$ cat config.mk
export PLATFORM = asap7
export DESIGN_NAME = instr_fetch_unit
export DESIGN_NICKNAME = d
export VERILOG_FILES = /design/src/rtl/instr_fetch_unit.sv
export SDC_FILE = /design/constraint.sdc
export NUM_CORES = 1
export LEC_CHECK = 0
export ABC_AREA = 1
export BUFFER_PORTS_ARGS = -buffer_cell BUFx3_ASAP7_75t_R
export CAP_MARGIN = 20
export CORE_MARGIN = 2
export CORE_UTILIZATION = 52
export CORNER = TC
export DETAILED_ROUTE_END_ITERATION = 16
export PLACE_DENSITY_LB_ADDON = 0.12
export SETUP_SLACK_MARGIN = 2.0
export SLEW_MARGIN = 0
export SYNTH_ARGS = -nofsm -noshare
export SYNTH_HDL_FRONTEND = slang
export SYNTH_SLANG_ARGS = --single-unit
$ cat constraint.sdc
# times in ps, capacitances in fF
create_clock -name clk -period 430 [get_ports clk]
set_input_delay 86 -clock clk [delete_from_list [all_inputs] [get_ports clk]]
set_output_delay 86 -clock clk [all_outputs]
set_load 5 [all_outputs]
$ cat src/rtl/instr_fetch_unit.sv
// Instruction fetch: owns the PC, issues one-cycle word reads to imem, holds the fetched word for decode.
// Latency: request in cycle t, rvalid accepted from t+1, instr_valid from t+2; 3 cycles/instr at best.
// Backpressure: the word is held in VALID until advance=1; a memory timeout or misaligned target locks in ERR.
module instr_fetch_unit #(
  parameter logic [31:0] RESET_PC = 32'h0000_0000,
  parameter int          TIMEOUT  = 16
) (
  input  logic        clk,
  input  logic        rst_n,
  output logic        imem_req,
  output logic [31:0] imem_addr,
  input  logic        imem_rvalid,
  input  logic [31:0] imem_rdata,
  output logic [31:0] instr,
  output logic        instr_valid,
  output logic [31:0] pc,
  output logic [31:0] pc_plus4,
  input  logic        advance,
  input  logic        branch_taken,
  input  logic        jump,
  input  logic        jr_sel,
  input  logic [31:0] rs_value,
  output logic        fetch_err
);

  typedef enum logic [2:0] {
    S_IDLE  = 3'd0,
    S_REQ   = 3'd1,
    S_WAIT  = 3'd2,
    S_VALID = 3'd3,
    S_ERR   = 3'd4
  } state_t;

  // Last counter value allowed in WAIT; reaching it without rvalid is a fault.
  localparam logic [7:0] LP_CNT_LAST = 8'(TIMEOUT - 1);

  state_t      r_state;
  state_t      w_state_nxt;
  logic [31:0] r_pc;
  logic [31:0] r_instr;
  logic [7:0]  r_cnt;
  logic [31:0] w_next_pc;
  logic [31:0] w_br_off;
  logic [31:0] w_jmp_tgt;

  assign pc        = r_pc;
  assign instr     = r_instr;
  assign imem_addr = r_pc;
  assign pc_plus4  = r_pc + 32'd4;

  assign w_br_off  = {{14{r_instr[15]}}, r_instr[15:0], 2'b00};
  assign w_jmp_tgt = {pc_plus4[31:28], r_instr[25:0], 2'b00};

  // Next-PC select: JR beats J/JAL beats taken branch beats sequential.
  always_comb begin
    w_next_pc = pc_plus4;
    if (jr_sel) begin
      w_next_pc = rs_value;
    end else if (jump) begin
      w_next_pc = w_jmp_tgt;
    end else if (branch_taken) begin
      w_next_pc = pc_plus4 + w_br_off;
    end
  end

  // FSM state register.
  always_ff @(posedge clk or negedge rst_n) begin
    if (!rst_n) begin
      r_state <= S_IDLE;
    end else begin
      r_state <= w_state_nxt;
    end
  end

  // FSM next-state and status outputs.
  always_comb begin
    w_state_nxt = r_state;
    imem_req    = 1'b0;
    instr_valid = 1'b0;
    fetch_err   = 1'b0;
    case (r_state)
      S_IDLE: begin
        w_state_nxt = S_REQ;
      end
      S_REQ: begin
        imem_req    = 1'b1;
        w_state_nxt = S_WAIT;
      end
      S_WAIT: begin
        if (imem_rvalid) begin
          w_state_nxt = S_VALID;
        end else if (r_cnt == LP_CNT_LAST) begin
          w_state_nxt = S_ERR;
        end
      end
      S_VALID: begin
        instr_valid = 1'b1;
        if (advance) begin
          w_state_nxt = (w_next_pc[1:0] != 2'b00) ? S_ERR : S_REQ;
        end
      end
      S_ERR: begin
        fetch_err = 1'b1;
      end
      default: begin
        w_state_nxt = S_IDLE;
      end
    endcase
  end

  // Wait-cycle counter: cleared on each request, counts unanswered WAIT cycles.
  always_ff @(posedge clk or negedge rst_n) begin
    if (!rst_n) begin
      r_cnt <= 8'd0;
    end else if (r_state == S_REQ) begin
      r_cnt <= 8'd0;
    end else if (r_state == S_WAIT && !imem_rvalid && r_cnt != LP_CNT_LAST) begin
      r_cnt <= r_cnt + 8'd1;
    end
  end

  // PC moves only when decode consumes the held word; a faulting target stays visible.
  always_ff @(posedge clk or negedge rst_n) begin
    if (!rst_n) begin
      r_pc <= RESET_PC;
    end else if (r_state == S_VALID && advance) begin
      r_pc <= w_next_pc;
    end
  end

  // Capture the instruction word only while a response is awaited.
  always_ff @(posedge clk or negedge rst_n) begin
    if (!rst_n) begin
      r_instr <= 32'd0;
    end else if (r_state == S_WAIT && imem_rvalid) begin
      r_instr <= imem_rdata;
    end
  end

endmodule

$ cat asap7_excerpts/config.mk
# Excerpt of asap7/config.mk
# The design's config.mk overrides what is set with ?=.
export DONT_USE_CELLS          = *x1p*_ASAP7* *xp*_ASAP7*
export DONT_USE_CELLS          += SDF* ICG*
export IO_PLACER_H             ?= M4
export IO_PLACER_V             ?= M5
export MIN_ROUTING_LAYER       ?= M2
export MIN_CLK_ROUTING_LAYER   ?= M4
export MAX_ROUTING_LAYER       ?= M7
$ cat asap7_excerpts/tech.lef
# Excerpt of asap7/lef/asap7_tech_1x_201209.lef
LAYER M2
  TYPE ROUTING ;
  DIRECTION HORIZONTAL ;
  WIDTH 0.018 ;
  PITCH 0.045 0.036 ;
END M2
LAYER M3
  TYPE ROUTING ;
  DIRECTION VERTICAL ;
  PITCH 0.036 ;
  WIDTH 0.018 ;
END M3
LAYER M4
  TYPE ROUTING ;
  DIRECTION HORIZONTAL ;
  PITCH 0.048 ;
  WIDTH 0.024 ;
END M4
LAYER M5
  TYPE ROUTING ;
  DIRECTION VERTICAL ;
  PITCH 0.048 ;
  WIDTH 0.024 ;
END M5
LAYER M6
  TYPE ROUTING ;
  DIRECTION HORIZONTAL ;
  PITCH 0.064 ;
  WIDTH 0.032 ;
END M6
LAYER M7
  TYPE ROUTING ;
  DIRECTION VERTICAL ;
  PITCH 0.064 ;
  WIDTH 0.032 ;
  TYPE ROUTING ;
  DIRECTION VERTICAL ;
END M7
# Excerpt of asap7/lef/asap7sc7p5t_28_R_1x_220121a.lef
SITE asap7sc7p5t
  CLASS CORE ;
  SIZE 0.054 BY 0.270 ;
END asap7sc7p5t
$ cat asap7_excerpts/setRC.tcl
# Excerpt of asap7/setRC.tcl
# kohm/um and fF/um, for estimates until the routed wires are extracted.
set_layer_rc -layer M2 -resistance 4.62311E-02 -capacitance 1.84542E-01
set_layer_rc -layer M3 -resistance 3.63251E-02 -capacitance 1.53955E-01
set_layer_rc -layer M4 -resistance 2.03083E-02 -capacitance 1.89434E-01
set_layer_rc -layer M5 -resistance 1.93005E-02 -capacitance 1.71593E-01
set_layer_rc -layer M6 -resistance 1.18619E-02 -capacitance 1.76146E-01
set_layer_rc -layer M7 -resistance 1.25311E-02 -capacitance 1.47030E-01
set_wire_rc -signal -resistance 3.23151E-02 -capacitance 1.73323E-01
set_wire_rc -clock -resistance 5.13971E-02 -capacitance 1.44549E-01
$ cat asap7_excerpts/cells.lib
/* Parts of the Liberty data used for synthesis and timing (excerpt, values as in the source). It
   holds, for a selection of cell families, the type with the most instances after synthesis (run
   1). Some cells of the worst setup path after synthesis (run 1) are included. Delay tables are
   given for some arcs of that path. Further tables are examples, with their first few index points
   only. Units and nominal conditions, the same in each file, are given once. Other cells,
   attributes and tables are omitted. */
/* asap7/lib/NLDM/asap7sc7p5t_INVBUF_RVT_TT_nldm_220122.lib.gz */
library (asap7sc7p5t_INVBUF_RVT_TT_nldm_211120) {
  delay_model : table_lookup;
  capacitive_load_unit (1,ff);
  leakage_power_unit : "1pW";
  time_unit : "1ps";
  voltage_unit : "1V";
  nom_temperature : 25;
  nom_voltage : 0.7;
  operating_conditions (PVT_0P7V_25C) {
    process : 1;
    temperature : 25;
    voltage : 0.7;
  }
  cell (INVx1_ASAP7_75t_R) {
    area : 0.04374;
    leakage_power () {
      value : 51.1588;
    }
    pin (Y) {
      direction : output;
      function : "!A";
    }
    pin (A) {
      direction : input;
      capacitance : 0.619928;
    }
  }
}
/* asap7/lib/NLDM/asap7sc7p5t_OA_RVT_TT_nldm_211120.lib.gz */
library (asap7sc7p5t_OA_RVT_TT_nldm_211120) {
  lu_table_template (delay_template_7x7_x1) {
    variable_1 : input_net_transition;
    variable_2 : total_output_net_capacitance;
  }
  power_lut_template (power_template_7x7_x1) {
    variable_1 : input_transition_time;
    variable_2 : total_output_net_capacitance;
  }
  cell (OAI21x1_ASAP7_75t_R) {
    area : 0.11664;
    leakage_power () {
      value : 140.085;
    }
    pin (Y) {
      direction : output;
      function : "(!A1 * !A2) + (!B)";
      timing () {
        related_pin : "A2";
        timing_sense : negative_unate;
        timing_type : combinational;
        cell_rise (delay_template_7x7_x1) {
          index_1 ("5, 10, 20, 40, 80, 160, 320");
          index_2 ("0.72, 1.44, 2.88, 5.76, 11.52, 23.04, 46.08");
          values ( \
            "10.3322, 13.1683, 18.7966, 29.9517, 52.2451, 96.7766, 185.788", \
            "11.6909, 14.5349, 20.1832, 31.3675, 53.6559, 98.1501, 187.188", \
            "14.1583, 17.2087, 22.8561, 34.0502, 56.3046, 100.952, 189.98", \
            "17.7709, 21.4119, 27.9083, 39.3948, 61.8334, 106.403, 195.057", \
            "22.9054, 27.3503, 35.5232, 49.1045, 72.5953, 117.166, 206.036", \
            "29.9966, 36.0839, 46.4939, 63.1631, 91.4179, 138.746, 228.205", \
            "40.5997, 48.6266, 61.9226, 83.4973, 119.041, 175.968, 270.975" \
          );
        }
      }
      internal_power () {
        related_pin : "B";
        when : "(!A1 * A2)";
        rise_power (power_template_7x7_x1) {
          index_1 ("5, 10, 20");
          index_2 ("0.72, 1.44, 2.88");
          values ( \
            "0.340016, 0.343668, 0.349536", \
            "0.330112, 0.336726, 0.33913", \
            "0.325808, 0.327741, 0.335366" \
          );
        }
      }
    }
    pin (A1) {
      direction : input;
      capacitance : 1.1124;
    }
    pin (A2) {
      direction : input;
      capacitance : 0.952497;
    }
    pin (B) {
      direction : input;
      capacitance : 1.25069;
    }
  }
}
/* asap7/lib/NLDM/asap7sc7p5t_SIMPLE_RVT_TT_nldm_211120.lib.gz */
library (asap7sc7p5t_SIMPLE_RVT_TT_nldm_211120) {
  lu_table_template (delay_template_7x7_x1) {
    variable_1 : input_net_transition;
    variable_2 : total_output_net_capacitance;
  }
  power_lut_template (power_template_7x7_x1) {
    variable_1 : input_transition_time;
    variable_2 : total_output_net_capacitance;
  }
  cell (NAND3x1_ASAP7_75t_R) {
    area : 0.16038;
    pin (Y) {
      direction : output;
      function : "(!A) + (!B) + (!C)";
      timing () {
        related_pin : "A";
        timing_sense : negative_unate;
        timing_type : combinational;
        cell_rise (delay_template_7x7_x1) {
          index_1 ("5, 10, 20, 40, 80, 160, 320");
          index_2 ("0.72, 1.44, 2.88, 5.76, 11.52, 23.04, 46.08");
          values ( \
            "9.71966, 12.912, 18.8652, 30.5001, 53.3119, 98.8595, 189.72", \
            "11.3583, 14.5689, 20.5383, 32.164, 55.0743, 100.603, 191.537", \
            "14.7133, 18.0417, 23.9237, 35.6687, 58.6012, 104.261, 195.142", \
            "19.5648, 24.0707, 31.2752, 42.906, 65.9822, 111.641, 202.353", \
            "26.5567, 32.7135, 42.4809, 57.1738, 81.1488, 126.105, 217.32", \
            "37.1159, 45.3909, 58.5854, 78.8915, 109.682, 156.915, 247.111", \
            "53.4561, 64.2984, 82.1594, 109.106, 151.982, 214.241, 308.337" \
          );
        }
      }
    }
    pin (A) {
      direction : input;
      capacitance : 1.29358;
    }
    pin (B) {
      direction : input;
      capacitance : 1.26033;
    }
    pin (C) {
      direction : input;
      capacitance : 1.208;
    }
  }
  cell (NOR2x1_ASAP7_75t_R) {
    area : 0.08748;
    leakage_power () {
      value : 82.0628;
    }
    pin (Y) {
      direction : output;
      function : "(!A * !B)";
      internal_power () {
        related_pin : "B";
        rise_power (power_template_7x7_x1) {
          index_1 ("5, 10, 20");
          index_2 ("0.72, 1.44");
          values ( \
            "0.228081, 0.232551", \
            "0.22085, 0.227728", \
            "0.215885, 0.21955" \
          );
        }
      }
    }
    pin (A) {
      direction : input;
      capacitance : 1.00136;
    }
    pin (B) {
      direction : input;
      capacitance : 1.01718;
    }
  }
}
---- Use of the excerpt's cells after synthesis (run 1) ----
instances and area
  cell              count  total area (µm²)
  INVx1             165    7.217
  NOR2x1            124    10.848
  OAI21x1           103    12.014
  NAND3x1           19     3.047
  other types (33)  667    88.923
  all cells         1078   122.049

---- Slew, load and delay along the worst setup path after synthesis (run 1) ----
No wires, ideal clock.
launch
  path type ............................... register -> register
  clock arrival at the launching flip-flop .. 0.0 ps
arcs
  cell         arc        edges         input transition (ps)  load capacitance (fF)  arc delay (ps)
  DFFASRHQNx1  CLK to QN  rise to rise  0.0                    10.63                  97.9
  NOR2x2       A to Y     rise to fall  103.2                  6.80                   44.2
  NAND2x2      B to Y     fall to rise  48.0                   10.52                  42.6
  NOR2x2       A to Y     rise to fall  56.1                   5.22                   30.6
  NAND3x1      A to Y     fall to rise  32.9                   4.90                   36.8
  NAND2x1      A to Y     rise to fall  56.0                   2.68                   23.0
  XOR2x2       A to Y     fall to rise  25.9                   3.50                   43.8
  NOR2x1       B to Y     rise to fall  22.1                   3.39                   22.2
  NAND2x1      B to Y     fall to rise  34.3                   1.58                   21.6
  INVx1        A to Y     rise to fall  25.2                   2.10                   17.1
  NAND3x1      C to Y     fall to rise  19.6                   0.99                   20.7
  NAND2x1      B to Y     rise to fall  22.9                   3.03                   19.0
  AND2x2       B to Y     fall to fall  24.4                   0.95                   24.7
  OAI21x1      A2 to Y    fall to rise  8.6                    1.10                   12.8
  AOI21x1      A1 to Y    rise to fall  20.1                   0.95                   13.2
  OAI21x1      A2 to Y    fall to rise  14.4                   0.56                   12.1
end of the path
  arrival time ............................ 482.2 ps
  data required time ...................... 404.9 ps
  setup slack ............................. -77.3 ps

==> flow_summary.toml, run 1 <==
[status]
outcome = "complete, but fails checks"
violations = "setup timing"

[timing]
tightest_slew_ps = 267
max_freq_mhz = 2140
finalWorstSetupSlack_ps = -38.0
rsz0062_at_grt = "true"
final_max_slew_viol_count = 0
hold_violations = 0
clock_skew_ps = 5.19
fin_crit_ps = 468
setup_viol = 40
maxSlewHeadroom = 0.167
fin_crit_sh = 1.09

[cells_and_area]
n_fill_cell = 1183
diodes = 0
final_area_sq_um = 176
multi_input_area_sq_um = 83.8
area_growth_pct = 44.1
nets = 1665
regArea_sq_um = 28.4
utilization = 0.764
layout_common_cells = "444 x BUFx3, 144 x INVx1, 103 x OAI21x1"
drive_gt1_frac = 0.455
final_common_cell = "BUFx3"

[clock_network]
hold_buffers = 0
cts_tree = "built"
htree_levels = 3
path_clk_slew_ps = 27
cts_buffers = 9
root_buffer = "BUFx4"
insertion_delay_ps = 67
clockBufferDepth = 2
cts.sinks = 75

[grt]
grt.total_usage = 0.129
busiest_layer = "M2"
grt_max_degree = 65
grtUsagem2 = 0.282
first_global_vias = 10900
grt_overflow = 0
m3_usage = 0.254
grtUsagem4 = 0.0667
grt_first_pass_wirelength_um = 6030

[place]
port_buffers = 201
dpl.hpwl_um = 3260
postPlaceCellArea_sq_um = 161
gp_congestion = 0.637

[synthesis]
ys.flop_type = "DFFASRHQNx1"
synth_area_sq_um = 122
synth_cell_type_count = 37
syn-instance-count = 1078
syn_avg_cell_area_sq_um = 0.113
ys_warn_count = 1
yosysSeqAreaShare = 0.233
synth.ff_latch_count = 75
async_flop_share = 1.00

[route]
firstDrtPassIters = 4
wire_per_inst_um = 2.41
drc = 0
wl_um = 4120
dr_total_vias = 12000
drt_iter0_markers = 210
vias_per_cell = 7.02
ant_nets = 0

[die]
die_x_um = 19.3
die_area_sq_um = 373
num_rows = 56
num_io_pins = 202
core_sq_um = 230
die_y_um = 19.3
start_util = 0.530

[critical_path]
critPathCaptureType = "flip-flop"
r2r_cells = 20
required_ps = 478
critPathKind = "flip-flop to flip-flop"
crit_path_start_kind = "flip-flop"
crit_fanout = 5
cp.arrival_ps = 516

[hold_path]
hold_path.class = "input pin to async pin"

[job]
max-cap-violations = 0

[pwr]
p_leak_uw = 0.155
peakVddDrop_uv = 7090
p_per_area_nw_per_um2 = 19700
total_power_uw = 3460
## final timing paths
kind	startpoint	slack (ps)	end
min reg2reg	r_cnt[3]$_DFFE_PN0P_	66	r_cnt[3]$_DFFE_PN0P_
min	rst_n	28	imem_addr[14]$_DFFE_PN0P_
max in group asynchronous	rst_n	306	instr[12]$_DFFE_PN0P_
max	imem_addr[7]$_DFFE_PN0P_	-38	imem_addr[29]$_DFFE_PN0P_
max reg2reg	imem_addr[7]$_DFFE_PN0P_	-38	imem_addr[29]$_DFFE_PN0P_
min in group clk	rs_value[5]	36	imem_addr[5]$_DFFE_PN0P_
## registers in the layout (all words and copies together), names as in the netlist
signal and flops:
imem_addr 32, r_state 3, r_cnt 8, instr 32
## metal layers
| layer | vias up | routed length (um) |
|---|---|---|
| M6 | 0 | 0 |
| M5 | 0 | 171 |
| M2 | 6302 | 1300 |
| M7 | - | 0 |
| M4 | 161 | 726 |
| M1 | 4404 | - |
| M3 | 1116 | 1920 |
## logic make-up (layout without fill, tap and decap cells)
| family | after synthesis | in the layout | share of synthesized area |
|---|---|---|---|
| xor+xnor | 35 | 35 | 0.0460 |
| flops | 75 | 75 | 0.233 |
| buf+inv | 244 | 688 | 0.106 |
| simple gates | 381 | 381 | 0.308 |
| fa+ha+maj | 6 | 6 | 0.00765 |
| other cells | 1 | 75 | 0.000358 |
| compound gates | 336 | 336 | 0.299 |
## area by class of cell
cell class,count,area share
Sequential cell,75,0.162
Clock buffer,12,0.00779
Clock inverter,3,0.00149
Tie cell,75,0.0186
Tap cell,112,0.0186
Timing Repair Buffer,503,0.270
Inverter,170,0.0453
Multi-Input combinational cell,758,0.476
## critical path, stage by stage (launching register included)
cell and delay (ps):
DFFASRHQNx1 77, NOR2x1 27, NAND2x1 23, NOR2x2 25
BUFx6f 26, BUFx6f 16, AOI21x1 17, NOR3x1 26
BUFx6f 24, NOR2x2 19, NAND2x2 16, NOR2x1 17
INVx2 12, NOR2x1 16, NAND2x1 15, BUFx3 21
AOI21x1 14, OAI21x1 13, NAND2x1 13, AOI21x1 12
OAI21x1 15
## cell usage after synthesis (2+ instances only)
master / n / share of area
OR2x2: 3 / 0.0022
NOR2x2: 12 / 0.014
FAx1: 2 / 0.0033
OA22x2: 4 / 0.0048
AOI21x1: 78 / 0.075
NOR3x1: 13 / 0.017
BUFx2: 73 / 0.044
NAND3x1: 19 / 0.025
NAND2x1: 103 / 0.074
OA211x2: 4 / 0.0038
OAI21x1: 103 / 0.098
AO21x1: 98 / 0.070
OR3x1: 8 / 0.0057
AND2x2: 29 / 0.021
AND4x1: 3 / 0.0025
OAI22x1: 5 / 0.0060
OA21x2: 30 / 0.025
AND3x1: 51 / 0.037
INVx2: 4 / 0.0019
AO22x1: 8 / 0.0086
NAND2x2: 12 / 0.014
AOI22x1: 4 / 0.0048
XNOR2x2: 3 / 0.0039
DFFASRHQNx1: 75 / 0.23
XOR2x2: 32 / 0.042
NOR2x1: 124 / 0.089
INVx1: 165 / 0.059
MAJx2: 4 / 0.0043
## where the power goes
group          total (uW)  internal (uW)  switching [uW]
Sequential            413            322            90.5
Combinational        2910           1300            1610
Clock                 142           61.0            80.7
## stage by stage
stage	TNS [ps]	instances	hold WS (ps)	setup slack [ps]
after global routing	-1483	1708	32.8	-52.8
after floorplan	-1334	1152	62.8	-73.1
after global placement	-615	1615	65.2	-38.6
after detailed placement	-788	1615	67.0	-48.7
final	-925	1708	28.2	-38.0
after CTS	-863	1681	34.6	-39.7
## repair_timing
| item | in CTS | in global routing |
|---|---|---|
| pin swaps | 82 | 78 |
| endpoints found under the hold margin | 0 | 0 |
| gates resized for setup | 105 | 34 |
| setup endpoints to repair | 42 | 47 |
| setup buffers | 53 | 32 |
(Power assumes the default switching activity.)
==> run 2: changes to the inputs <==
ABC_AREA = 0   (was 1)
CORE_UTILIZATION = 51   (was 52)
CTS_BUF_LIST = BUFx4_ASAP7_75t_R BUFx8_ASAP7_75t_R BUFx16f_ASAP7_75t_R   (was default)
PLACE_DENSITY = 0.84   (was default)
PLACE_DENSITY_LB_ADDON = default   (was 0.12)
==> run 2 against run 1 <==
The run still ends with setup timing unresolved. Clock skew up 0.78 ps. Total power fell by 9.1%. Hold slack lost 0.44 ps. Global-route usage decreased by 0.62 points. Critical endpoint is now imem_addr[31]$_DFFE_PN0P_. Cell count is 9.7% lower. Area after synthesis fell by 3.3%. Worst setup slack got worse by 100 ps. Maximum frequency shrank 18%. Clock-buffer cell count fell by 3.
==> flow_summary.toml, run 2 <==
[critical_path]
cp.arrival_ps = 619
crit_path_start_kind = "flip-flop"
r2r_start = "imem_addr[2]$_DFFE_PN0P_"
critPathKind = "flip-flop to flip-flop"
crit_fanout = 3
r2r_slack_ps = -140
reg2reg_to = "imem_addr[31]$_DFFE_PN0P_"
r2r_cells = 17
required_ps = 480
critPathCaptureType = "flip-flop"

[status]
outcome = "complete, but fails checks"
violations = "setup timing"

[synthesis]
syn_avg_cell_area_sq_um = 0.119
synth_cell_type_count = 51
synth_common_cells = "103 x INVx1, 96 x AO21x1, 89 x BUFx2"
synth.most_common_cell = "INVx1"
ys_warn_count = 1
ys.flop_type = "DFFASRHQNx1"
async_flop_share = 1.00
synth.area.top_cells = "DFFASRHQNx1 24%, AO21x1 7.1%, BUFx2 5.5%"
yosysTopAreaCell = "DFFASRHQNx1"
synth_area_sq_um = 118
yosysSeqAreaShare = 0.241
syn-instance-count = 995
synth.ff_latch_count = 75
synth_top_area_frac = 0.241

[cells_and_area]
stdcell_count = 1542
multi_input_area_sq_um = 78.8
diodes = 0
layout_common_cells = "368 x BUFx3, 94 x AO21x1, 93 x INVx1"
drive_gt1_frac = 0.524
area_growth_pct = 40.7
nets = 1500
regArea_sq_um = 28.4
n_fill_cell = 996
final_common_cell = "BUFx3"

[place]
gp_congestion = 0.638
port_buffers = 201
dp_slack_ps = -114
dpl.hpwl_um = 2920
dp.cells = 1469

[clock_network]
cts_buffers = 9
path_clk_slew_ps = 28
insertion_delay_ps = 68
clockBufferDepth = 2
root_buffer = "BUFx4"
hold_buffers = 0
htree_levels = 3
cts.sinks = 75
cts_tree = "built"

[route]
wl_um = 4010
dr_total_vias = 12100
firstDrtPassIters = 4
drc = 0
ant_nets = 0
drt_iter0_markers = 398
vias_per_cell = 7.86
wire_per_inst_um = 2.60

[grt]
m3_usage = 0.251
grt.total_usage = 0.123
grt_first_pass_wirelength_um = 5840
grtUsagem4 = 0.0468
grtUsagem2 = 0.261
grt_max_degree = 76
busiest_layer = "M2"
first_global_vias = 10800
grt_overflow = 0

[pwr]
netSwitchingPower_uw = 1480
p_comb_frac = 0.828
p_per_area_nw_per_um2 = 18900
p_leak_uw = 0.156
switching_share = 0.472
intPower_uw = 1660
p_clk_frac = 0.045
p_seq_frac = 0.127
peakVddDrop_uv = 6830

[timing]
tightest_slew_ps = 142
rsz0062_at_grt = "true"
hold_violations = 0
final_max_slew_viol_count = 0
maxSlewHeadroom = 0.555
finalWorstSetupSlack_ps = -140
setup_viol = 50
fin_crit_sh = 1.32
clock_skew_ps = 5.97
max_freq_mhz = 1760
fin_crit_ps = 570
fin_setup_tns_ps = -4555

[die]
num_io_pins = 202
die_area_sq_um = 369
die_x_um = 19.2
start_util = 0.526
core_sq_um = 225
die_y_um = 19.2
num_rows = 55

[job]
max-cap-violations = 0

[hold_path]
hold_path.class = "input pin to async pin"
[run 2: cell count changes after synthesis, sizes merged, moves of 32 or more]
cell,previous run,this run
AND2,29,62
AOI21,78,18
INV,170,107
NAND2,115,46
NOR2,136,32
OA211,4,36
OAI21,103,18
OR3,8,72
XNOR2,3,41
[run 2: critical path, stage by stage (launching register included)]
cell and delay, ps:
DFFASRHQNx1 70, BUFx3 26, XOR2x2 36, INVx2 10
FAx1 33, FAx1 33, BUFx3 30, AND3x1 18
OR3x1 32, AO22x2 30, OR3x1 33, AO21x2 31
AO221x1 37, NAND2x1 19, AND5x1 41, OA21x2 23
XNOR2x2 35, OAI21x1 11
[run 2: cell families (layout without fill, tap and decap cells)]
| family | count (synthesis) | count (layout) | synth area share |
|---|---|---|---|
| xor gates and xnor gates | 52 | 52 | 0.0709 |
| other | 1 | 75 | 0.000371 |
| and+or+nand+nor | 361 | 362 | 0.286 |
| buffers and inverters | 208 | 570 | 0.108 |
| adders and majority gates | 4 | 4 | 0.00568 |
| DFF | 75 | 75 | 0.241 |
| AOI/OAI and AO/OA | 294 | 294 | 0.288 |
[run 2: power by group through the flow]
stage	Sequential, uW	Clock (uW)	Combinational (uW)
floorplan	391	0	1670
global placement	402	0	2320
detailed placement	403	0	2350
CTS	397	140	2520
global route	405	147	2680
finish	400	141	2600
[run 2: final cells by class]
| class | instances | area share |
|---|---|---|
| clock inverter | 7 | 0.00808 |
| sequential | 75 | 0.171 |
| timing repair buffer | 447 | 0.272 |
| tie | 75 | 0.0198 |
| inverter | 107 | 0.0298 |
| clock buffer | 9 | 0.00553 |
| tap | 110 | 0.0193 |
| multi-input combinational | 712 | 0.474 |
[run 2: timing repair]
item,in CTS,in global routing
setup buffers,42,21
setup endpoints to repair,50,54
cloned,3,1
endpoints found under the hold margin,0,0
pin swaps,64,48
gates resized for setup,119,29
[run 2: through the flow]
stage	utilization	instance area, sq um	power, uW	hold slack (ps)
global placement	0.675	152	2720	70.5
detailed placement	0.675	152	2750	71.0
floorplan	-	122	2060	64.8
finish	0.740	166	3150	27.8
global route	0.740	166	3230	28.9
CTS	0.726	163	3050	38.0
[run 2: metal layers]
layer	wire length, um	up-vias	part of all wire
M2	1160	6322	0.29
M5	231	6	0.058
M4	669	221	0.17
M6	1	4	0.00025
M1	-	4264	-
M7	8	-	0.0020
M3	1940	1301	0.48
[run 2: worst max-delay path by stage]
stage,start,to,slack [ps],cells after the start
finish,imem_addr[2]$_DFFE_PN0P_,imem_addr[31]$_DFFE_PN0P_,-140,17
floorplan,imem_addr[2]$_DFFE_PN0P_,imem_addr[31]$_DFFE_PN0P_,-196,16
global route,imem_addr[2]$_DFFE_PN0P_,imem_addr[31]$_DFFE_PN0P_,-154,17
global placement,imem_addr[2]$_DFFE_PN0P_,imem_addr[31]$_DFFE_PN0P_,-106,15
detailed placement,imem_addr[2]$_DFFE_PN0P_,imem_addr[31]$_DFFE_PN0P_,-114,15
CTS,imem_addr[2]$_DFFE_PN0P_,imem_addr[26]$_DFFE_PN0P_,-122,16
==> run 3: changes to the inputs <==
CORE_UTILIZATION = 50   (was 51)
PLACE_DENSITY = 0.83   (was 0.84)
==> run 3 against run 2 <==
The flow still finishes with violations (setup timing). Cell count grew 0.39%. Design area is essentially flat. Register-to-register slack improved by 10 ps. Die area rose by 1.6%. Global-route usage shrank 0.24 points. Combinational power about the same. Critical endpoint unchanged. Highest routed layer is now M5.
==> flow_summary.toml, run 3 (synthesis results as in run 2) <==
[place]
gp_congestion = 0.627
dp_slack_ps = -115
dpl.hpwl_um = 2870
port_buffers = 201

[grt]
grt_first_pass_wirelength_um = 5760
m3_usage = 0.251
grt.total_usage = 0.121
first_global_vias = 10700
busiest_layer = "M3"
grt_overflow = 0
grtUsagem4 = 0.0476
grtUsagem2 = 0.248
grt_max_degree = 76

[critical_path]
critPathCaptureType = "flip-flop"
cpPeakStageDelay_ps = 69
required_ps = 477
cp_cell_sequence = "BUFx3 > XOR2x2 > INVx2 > FAx1 > FAx1 > BUFx3 > AND3x1 > OR3x1 > AO22x2 > OR3x1 > AO21x2 > AO221x1 > NAND2x1 > AND5x1 > OA21x2 > XNOR2x2 > OAI21x1"
critPathKind = "flip-flop to flip-flop"
cpMaxStageDelayCell = "DFFASRHQNx1"
cp.arrival_ps = 606
crit_path_start_kind = "flip-flop"
crit_fanout = 3

[route]
vias_per_cell = 7.74
wire_per_inst_um = 2.52
wl_um = 3910
dr_total_vias = 12000
drc = 0
drt_iter0_markers = 342
firstDrtPassIters = 4
ant_nets = 0

[timing]
clock_skew_ps = 5.21
fin_setup_tns_ps = -4162
setup_viol = 50
rsz0062_at_grt = "true"
maxSlewHeadroom = 0.584
finalWorstSetupSlack_ps = -129
fin_crit_ps = 559
final_max_slew_viol_count = 0
hold_violations = 0
tightest_slew_ps = 133
max_freq_mhz = 1790
fin_crit_sh = 1.30

[die]
die_area_sq_um = 375
num_io_pins = 202
core_sq_um = 231
num_rows = 56
die_y_um = 19.4
die_x_um = 19.4
start_util = 0.511

[clock_network]
path_clk_slew_ps = 29
htree_levels = 3
insertion_delay_ps = 67
root_buffer = "BUFx4"
cts.sinks = 75
cts_tree = "built"
clockBufferDepth = 2
cts_buffers = 9

[cells_and_area]
utilization = 0.719
area_growth_pct = 40.7
layout_common_cells = "379 x BUFx3, 95 x INVx1, 94 x AO21x1"
nets = 1504
final_common_cell = "BUFx3"
drive_gt1_frac = 0.525
diodes = 0

[pwr]
p_leak_uw = 0.156
p_per_area_nw_per_um2 = 18900
peakVddDrop_uv = 7990

[status]
outcome = "complete, but fails checks"
violations = "setup timing"

[job]
max-cap-violations = 0

[hold_path]
hold_path.class = "input pin to async pin"
[run 3: cell count changes in the layout (fill, tap and decap cells not counted), moves of 2 or more]
cell	previous run	this run
INVx3	6	4
INVx5	0	3
BUFx10	0	2
BUFx12f	11	13
BUFx6f	63	55
INVx1	93	95
BUFx4f	4	2
BUFx3	368	379
[run 3: metal layers]
layer / wire length, um / share of wire
M2: 1140 / 0.29
M3: 1940 / 0.50
M4: 615 / 0.16
M5: 216 / 0.055
M6: 0 / 0
M7: 0 / 0
[run 3: worst paths after layout]
| check | start | endpoint | slack, ps | cells after the start |
|---|---|---|---|---|
| max in group asynchronous | rst_n | r_cnt[6]$_DFFE_PN0P_ | 306 | 2 |
| worst max register to register | imem_addr[2]$_DFFE_PN0P_ | imem_addr[31]$_DFFE_PN0P_ | -129 | 17 |
| worst max-delay path | imem_addr[2]$_DFFE_PN0P_ | imem_addr[31]$_DFFE_PN0P_ | -129 | 17 |
| min in group clk | rs_value[0] | imem_addr[0]$_DFFE_PN0P_ | 38 | 2 |
| worst min-delay path | rst_n | imem_addr[8]$_DFFE_PN0P_ | 28 | 1 |
| worst min register to register | instr[31]$_DFFE_PN0P_ | instr[31]$_DFFE_PN0P_ | 70 | 2 |
[run 3: layout make-up]
cell class                      instances  area, sq um
Sequential cell                        75         28.4
Fill cell                            1043         65.0
Tie cell                               75         3.28
Multi-Input combinational cell        711         78.6
Tap cell                              112         3.27
Timing Repair Buffer                  452         45.7
Clock inverter                          6        0.787
Clock buffer                           10         1.09
Inverter                              107         4.90
[run 3: power by group]
group          leakage, uW  switching (uW)  internal (uW)
clock              0.00202            89.7           53.8
sequential          0.0127            70.9            321
combinational        0.141            1300           1290
[run 3: worst max-delay path, delay by kind of cell, from the launching register on]
kind | cells | cell delay [ps]
fa+ha+maj | 2 | 66
xor+xnor | 2 | 71
simple gates | 5 | 140
buf+inv | 3 | 63
compound gates | 5 | 130
flops | 1 | 69
[run 3: what timing repair did]
action	in CTS	in global routing
gates cloned	1	0
setup buffers	45	21
setup endpoints to repair	49	53
hold buffers	0	0
resized for setup	129	25
pin swaps	71	57
[run 3: stage by stage]
stage	hold WS (ps)	cell area, sq um	instances	total power (uW)
6_report	27.6	166	1548	3130
5_1_grt	26.9	166	1548	3220
4_1_cts	36.0	163	1534	3060
3_5_place_dp	70.7	152	1478	2750
3_3_place_gp	70.4	152	1478	2730
2_1_floorplan	64.8	122	1069	2060
